File: src/rtl/regfile_pkg.sv
// Shared constants and types for the 32x64 register file.
package regfile_pkg;
  localparam int DATA_W   = 64;
  localparam int ADDR_W   = 5;
  localparam int NUM_REGS = 2 ** ADDR_W;
  localparam int ZERO_REG = 31;

  typedef logic [DATA_W-1:0] reg_data_t;
  typedef logic [ADDR_W-1:0] reg_addr_t;
endpackage

File: src/rtl/regfile_if.sv
// Writeback write port plus two decode-stage read ports of the register file.
interface regfile_if;
  import regfile_pkg::*;

  logic      RegWrite;
  reg_addr_t WriteRegister;
  reg_data_t WriteData;
  reg_addr_t ReadRegister1;
  reg_addr_t ReadRegister2;
  reg_data_t ReadData1;
  reg_data_t ReadData2;

  modport master (
    output RegWrite, WriteRegister, WriteData, ReadRegister1, ReadRegister2,
    input  ReadData1, ReadData2
  );

  modport slave (
    input  RegWrite, WriteRegister, WriteData, ReadRegister1, ReadRegister2,
    output ReadData1, ReadData2
  );
endinterface

File: src/rtl/dec_5to32_en.sv
// Enabled 5-to-32 one-hot decoder built up from 1-to-2 leaves:
// a 2-to-4 stage on in[4:3] gates four 3-to-8 stages on in[2:0].
module dec_1to2 (
  input  logic       en,
  input  logic       in,
  output logic [1:0] out
);
  assign out = {en & in, en & ~in};
endmodule

module dec_2to4 (
  input  logic       en,
  input  logic [1:0] in,
  output logic [3:0] out
);
  logic [1:0] split;

  dec_1to2 u_split (.en(en), .in(in[1]), .out(split));
  dec_1to2 u_lo    (.en(split[0]), .in(in[0]), .out(out[1:0]));
  dec_1to2 u_hi    (.en(split[1]), .in(in[0]), .out(out[3:2]));
endmodule

module dec_3to8 (
  input  logic       en,
  input  logic [2:0] in,
  output logic [7:0] out
);
  logic [1:0] split;

  dec_1to2 u_split (.en(en), .in(in[2]), .out(split));
  dec_2to4 u_lo    (.en(split[0]), .in(in[1:0]), .out(out[3:0]));
  dec_2to4 u_hi    (.en(split[1]), .in(in[1:0]), .out(out[7:4]));
endmodule

module dec_5to32_en (
  input  logic        en,
  input  logic [4:0]  in,
  output logic [31:0] out
);
  logic [3:0] grp;

  dec_2to4 u_top (.en(en), .in(in[4:3]), .out(grp));

  for (genvar g = 0; g < 4; g++) begin : g_oct
    dec_3to8 u_oct (.en(grp[g]), .in(in[2:0]), .out(out[8*g +: 8]));
  end
endmodule

File: src/rtl/regfile_32x64.sv
// 32x64 register file: one clocked write port, two combinational read ports,
// register 31 hardwired to zero with no storage behind it.
module regfile_32x64
  import regfile_pkg::*;
(
  input  logic     clk,
  input  logic     reset,
  regfile_if.slave bus
);
  logic [NUM_REGS-1:0] en;
  reg_data_t           rf_q    [ZERO_REG];
  reg_data_t           rf_view [NUM_REGS];
  logic                unused_en_zero;

  dec_5to32_en u_dec (
    .en  (bus.RegWrite),
    .in  (bus.WriteRegister),
    .out (en)
  );

  // Writes aimed at the zero register decode but land nowhere.
  assign unused_en_zero = en[ZERO_REG];

  always_ff @(posedge clk) begin
    for (int i = 0; i < ZERO_REG; i++) begin
      if (reset) begin
        rf_q[i] <= '0;
      end else if (en[i]) begin
        rf_q[i] <= bus.WriteData;
      end
    end
  end

  always_comb begin
    for (int i = 0; i < NUM_REGS; i++) begin
      rf_view[i] = '0;
    end
    for (int i = 0; i < ZERO_REG; i++) begin
      rf_view[i] = rf_q[i];
    end
  end

  // No write-to-read bypass; forwarding is handled upstream in the pipeline.
  assign bus.ReadData1 = rf_view[bus.ReadRegister1];
  assign bus.ReadData2 = rf_view[bus.ReadRegister2];
endmodule
File: src/flat_wrapper.sv
// flat-port wrapper written by rule: the top's interface ports become plain ports
module regfile_32x64_flat import regfile_pkg::*;
  (clk, reset, bus_RegWrite, bus_WriteRegister, bus_WriteData, bus_ReadRegister1, bus_ReadRegister2, bus_ReadData1, bus_ReadData2);
  regfile_if bus_i ();
  input  logic clk;
  input  logic reset;
  input wire logic [$bits(bus_i.RegWrite)-1:0] bus_RegWrite;
  input wire logic [$bits(bus_i.WriteRegister)-1:0] bus_WriteRegister;
  input wire logic [$bits(bus_i.WriteData)-1:0] bus_WriteData;
  input wire logic [$bits(bus_i.ReadRegister1)-1:0] bus_ReadRegister1;
  input wire logic [$bits(bus_i.ReadRegister2)-1:0] bus_ReadRegister2;
  output wire logic [$bits(bus_i.ReadData1)-1:0] bus_ReadData1;
  output wire logic [$bits(bus_i.ReadData2)-1:0] bus_ReadData2;
  assign bus_i.RegWrite = bus_RegWrite;
  assign bus_i.WriteRegister = bus_WriteRegister;
  assign bus_i.WriteData = bus_WriteData;
  assign bus_i.ReadRegister1 = bus_ReadRegister1;
  assign bus_i.ReadRegister2 = bus_ReadRegister2;
  assign bus_ReadData1 = bus_i.ReadData1;
  assign bus_ReadData2 = bus_i.ReadData2;
  regfile_32x64 u_core (.clk(clk), .reset(reset), .bus(bus_i));
endmodule
File: config.mk
export PLATFORM = ihp-sg13g2
export DESIGN_NAME = regfile_32x64_flat
export DESIGN_NICKNAME = d
export VERILOG_FILES = /design/src/rtl/regfile_pkg.sv /design/src/rtl/regfile_if.sv /design/src/rtl/dec_5to32_en.sv /design/src/rtl/regfile_32x64.sv /design/src/flat_wrapper.sv
export SDC_FILE = /design/constraint.sdc
export NUM_CORES = 2
export LEC_CHECK = 0
export BUFFER_PORTS_ARGS = -buffer_cell sg13g2_buf_2
export CAP_MARGIN = 10
export CELL_PAD_IN_SITES_DETAIL_PLACEMENT = 0
export CELL_PAD_IN_SITES_GLOBAL_PLACEMENT = 1
export CORE_UTILIZATION = 47
export CTS_CLUSTER_SIZE = 6
export DETAILED_ROUTE_END_ITERATION = 10
export GPL_ROUTABILITY_DRIVEN = 0
export PLACE_DENSITY_LB_ADDON = 0.25
export REMOVE_ABC_BUFFERS = 1
export SLEW_MARGIN = 20
export SYNTH_ARGS = -nofsm -noshare
export SYNTH_HDL_FRONTEND = slang
export SYNTH_SLANG_ARGS = --single-unit
File: constraint.sdc
create_clock -name clk -period 3.4 [get_ports clk]
set_clock_uncertainty 0.1 [all_clocks]
set_input_delay 0.68 -clock clk [delete_from_list [all_inputs] [get_ports clk]]
set_output_delay 0.68 -clock clk [all_outputs]
set_load 0.1 [all_outputs]
==> results by group <==
Outcome
  – Status: finished with violations
  – Failing checks: max-fanout violations

Clock network
  – Root Driver: buf_16
  – Worst skew pair latency: 490 ps
  – Cts bufs inserted: slightly above 400
  – CTS max path bufs: 4
  – H-tree depth: 6
  – CTS tree: built
  – CTS Sinks: approximately 2,000
  – Worst-path clk slew: 20 ps

Worst hold path
  – Hold Path End: u_core.rf_q[1][358]
  – Min-Delay Startpoint: u_core.rf_q[1][358]
  – Hold Path Depth: 2
  – Min-delay worst type: flip-flop to flip-flop

STA
  – Max-slew violations: 0
  – FMAX: between 200 and 300 MHz
  – Slew HR: between 60 and 70%
  – Post-route setup slack: between 50 and 60 ps
  – Final Hold Vio Count: 0
  – Period utilization: 98.4%
  – Finish-stage setup viols: 0
  – Pins over their fanout limit: 3
  – Final TNS setup: 0 ps
  – Unrepaired setup endpoints after global routing: false
  – Actual slew at the worst max-slew pin: between 800 and 900 ps
  – Tmin final: about 3300 ps

Final layout
  – Nets: between 15,000 and 20,000
  – Finished Layout Cells: 16,500
  – Reg with most FFs: u_core.rf_q
  – Share of cells above drive strength 1: approximately a tenth
  – Post-layout instance area: around 0.26 mm²
  – Largest register FFs: 1,984
  – Syn-to-layout area delta: 18.6%
  – Biggest regs: u_core.rf_q x1984

Floorplanning
  – Io pins: 210
  – Horiz. Die Dim: between 700 and 800 µm
  – CORE AREA: 0.470 mm²
  – Die height: around 720 µm
  – Initial Utilization: 47.2%
  – Row cnt: approximately 180
  – DIE AREA: 0.521 mm²
  – Well Taps: 0

Drt
  – DRC Markers: 0
  – Via/cell ratio: about 6.5
  – DRT antenna net count: 0
  – DR pass1 iterations: 6
  – Final wirelength: ~650,000 µm
  – Via Count: roughly 110k
  – Starting DRT DRC Count: 8,601
  – Routed len/inst: between 30 and 40 µm

Global route
  – Initial antenna violation count: 6
  – Largest net degree at the start of global routing: 17
  – Vias in the first global route: approximately 100k
  – First-pass GRT wire length: about 900,000 µm
  – Congestion Overflow GR: 0
  – GRT Util Overall: ~15%

Setup path
  – Critical path capture point type: primary output
  – FF-to-FF setup slack: 2740 ps
  – Critical Path, Cell by Cell: buf_2 > buf_1 > buf_1 > mux4_1 > nor2_1 > nor4_1 > nor2_1 > a21oi_1 > buf_1 > buf_16
  – RR Endpoint: u_core.rf_q[0][416]
  – Crit path arrival time: 2570 ps
  – CP required: about 2600 ps
  – Critical path launch point type: input port
  – Worst r2r path cells: 2
  – Critical R2R Launch: u_core.rf_q[0][416]
  – Cell seen most often among critical-path stages: buf_1
  – Slowest stage delay, CP: between 300 and 400 ps
  – Slowest stage cell, crit path: nor4_1
  – Crit Path Max Fanout: 8
  – Critical path type: input port to primary output

Yosys
  – Xor-xnor portion of the synthesized cell area: 0%
  – Compound-gate portion of the synthesized area: 14.3%
  – Multiplexer share of the synthesized area: 12.1%
  – Main combinational cell family by area after synthesis: simple AND/OR/NAND/NOR gates
  – Register bit count reported by yosys: 1,984
  – Post-synth top area cell: dfrbpq_1
  – Mapped Cells: ~13,000
  – Post-synth top flop: dfrbpq_1
  – YS warnings: 2
  – Synth Cell Area: around 0.22 mm²
  – Post-synthesis simple-gate area fraction: between 10% and 20%
  – Synth unique cells: 33
  – Synth top area cells: dfrbpq_1, o21ai_1, nand2b_1, mux4_1, nand2_1
  – Sequential-to-total area share from yosys stat: between 40% and 50%
  – Top cell type's share of synthesized area: a little over two fifths
  – Synthesized area per cell: between 15 and 20 µm²

Power
  – VDD IR-drop max: a little over 10 mV
  – Power Dens Cells: about 250 mW/mm²
  – P_leak: about 15 µW
  – Total Power: between 60,000 and 70,000 µW

Placement
  – HPWL after DPL: 502,000 µm
  – Dpl cell area: roughly 0.24 mm²
  – Port buffer count: ~210
  – Inst Count DP: about 16,000
  – DP Worst Slack: -411 ps

Job
  – Max Cap Viol: 0
-- final cells by class --
class / instances / area, µm²
fill: 25000 / 207000
multi-input combinational: 9408 / 102000
sequential: 1984 / 97200
timing repair buffer: 2630 / 29100
clock buffer: 445 / 20200
tie: 1984 / 14400
inverter: 12 / 74.4
antenna: 9 / 49.0
clock inverter: 1 / 7.26
-- how the worst max path moves through the flow --
stage,slack [ps],from,depth (start not counted),to
6_report,50,bus_ReadRegister1[4],10,bus_ReadData1[25]
5_1_grt,0.7,bus_ReadRegister2[3],12,bus_ReadData2[58]
4_1_cts,5,bus_ReadRegister1[0],12,bus_ReadData1[55]
3_5_place_dp,-410,bus_ReadRegister1[3],7,bus_ReadData1[38]
3_3_place_gp,-440,bus_ReadRegister1[3],7,bus_ReadData1[38]
2_1_floorplan,-960,bus_ReadRegister2[2],5,bus_ReadData2[19]
-- cells in the mapped netlist, types with 8 or more instances --
library cell,instances
nor2_2,42
nor2b_1,22
nand3_1,82
and2_1,22
o21ai_1,2645
a221oi_1,103
nor4_1,40
dfrbpq_1,1984
mux4_1,504
inv_1,9
buf_16,20
buf_1,461
a21oi_1,77
buf_2,144
nand2b_1,2541
a22oi_1,500
nand4_1,109
nor2_1,221
mux2_1,415
buf_4,367
nand2_2,99
or3_1,17
nand2_1,1946
buf_8,493
nor3_1,8
-- where the power goes --
group | switching, µW | internal [µW]
logic | 2900 | 2340
clock network | 8760 | 19000
registers | 90.6 | 31900
total | 11800 | 53200
-- cells in the final DEF, fill, tap and decap left out, types with 7 or more instances in the layout --
master	count
a22oi_1	500
a221oi_1	103
buf_16	583
nand3_1	82
nand2b_1	2539
nor2_1	221
inv_1	9
a21oi_1	77
or3_1	16
nor4_1	38
nand2_1	1946
and2_1	22
nor2_2	42
nand4_1	109
nand2_2	99
mux4_1	504
nor2b_1	21
buf_1	1688
dfrbpq_1	1984
buf_4	139
o21ai_1	2645
buf_2	488
antennanp	9
buf_8	177
mux2_1	415
tiehi	1984
nor3_1	7
-- critical path, delay by kind of cell --
family                 cells  cell delay [ps]
multiplexers               1              250
buffers and inverters      5              940
AND/OR/NAND/NOR            3              510
AO/OA/AOI/OAI              1              170
-- metrics by stage --
| stage | utilization, % | hold WS [ps] |
|---|---|---|
| floorplan | - | 182 |
| global placement | 51.6 | 195 |
| detailed placement | 51.6 | 199 |
| CTS | 56.0 | 71.1 |
| global route | 56.0 | 63.4 |
| finish | 56.0 | 205 |
-- kinds of logic after synthesis --
family                 count (synthesis)
and+or+nand+nor                     5164
AOI/OAI and AO/OA                   3325
DFF                                 1984
buffers and inverters               1497
muxes                                919
other                                  1
-- per-layer routing --
metal   vias to the layer above  track usage [%]  routed length [µm]
Metal2                    51100             34.5              301000
Metal5                        -           0.0521                1450
Metal4                      118            0.842               37600
Metal3                     4483             26.5              306000
Metal1                    51700                -                   -
-- what timing repair did --
item | in CTS | in global routing
hold buffers | 0 | 0
setup endpoints to repair | 14 | 17
pin swaps | 7 | 9
setup buffers | 4 | 4
gates resized for setup | 20 | 20
Note: power is estimated with default switching activity, not from simulation.
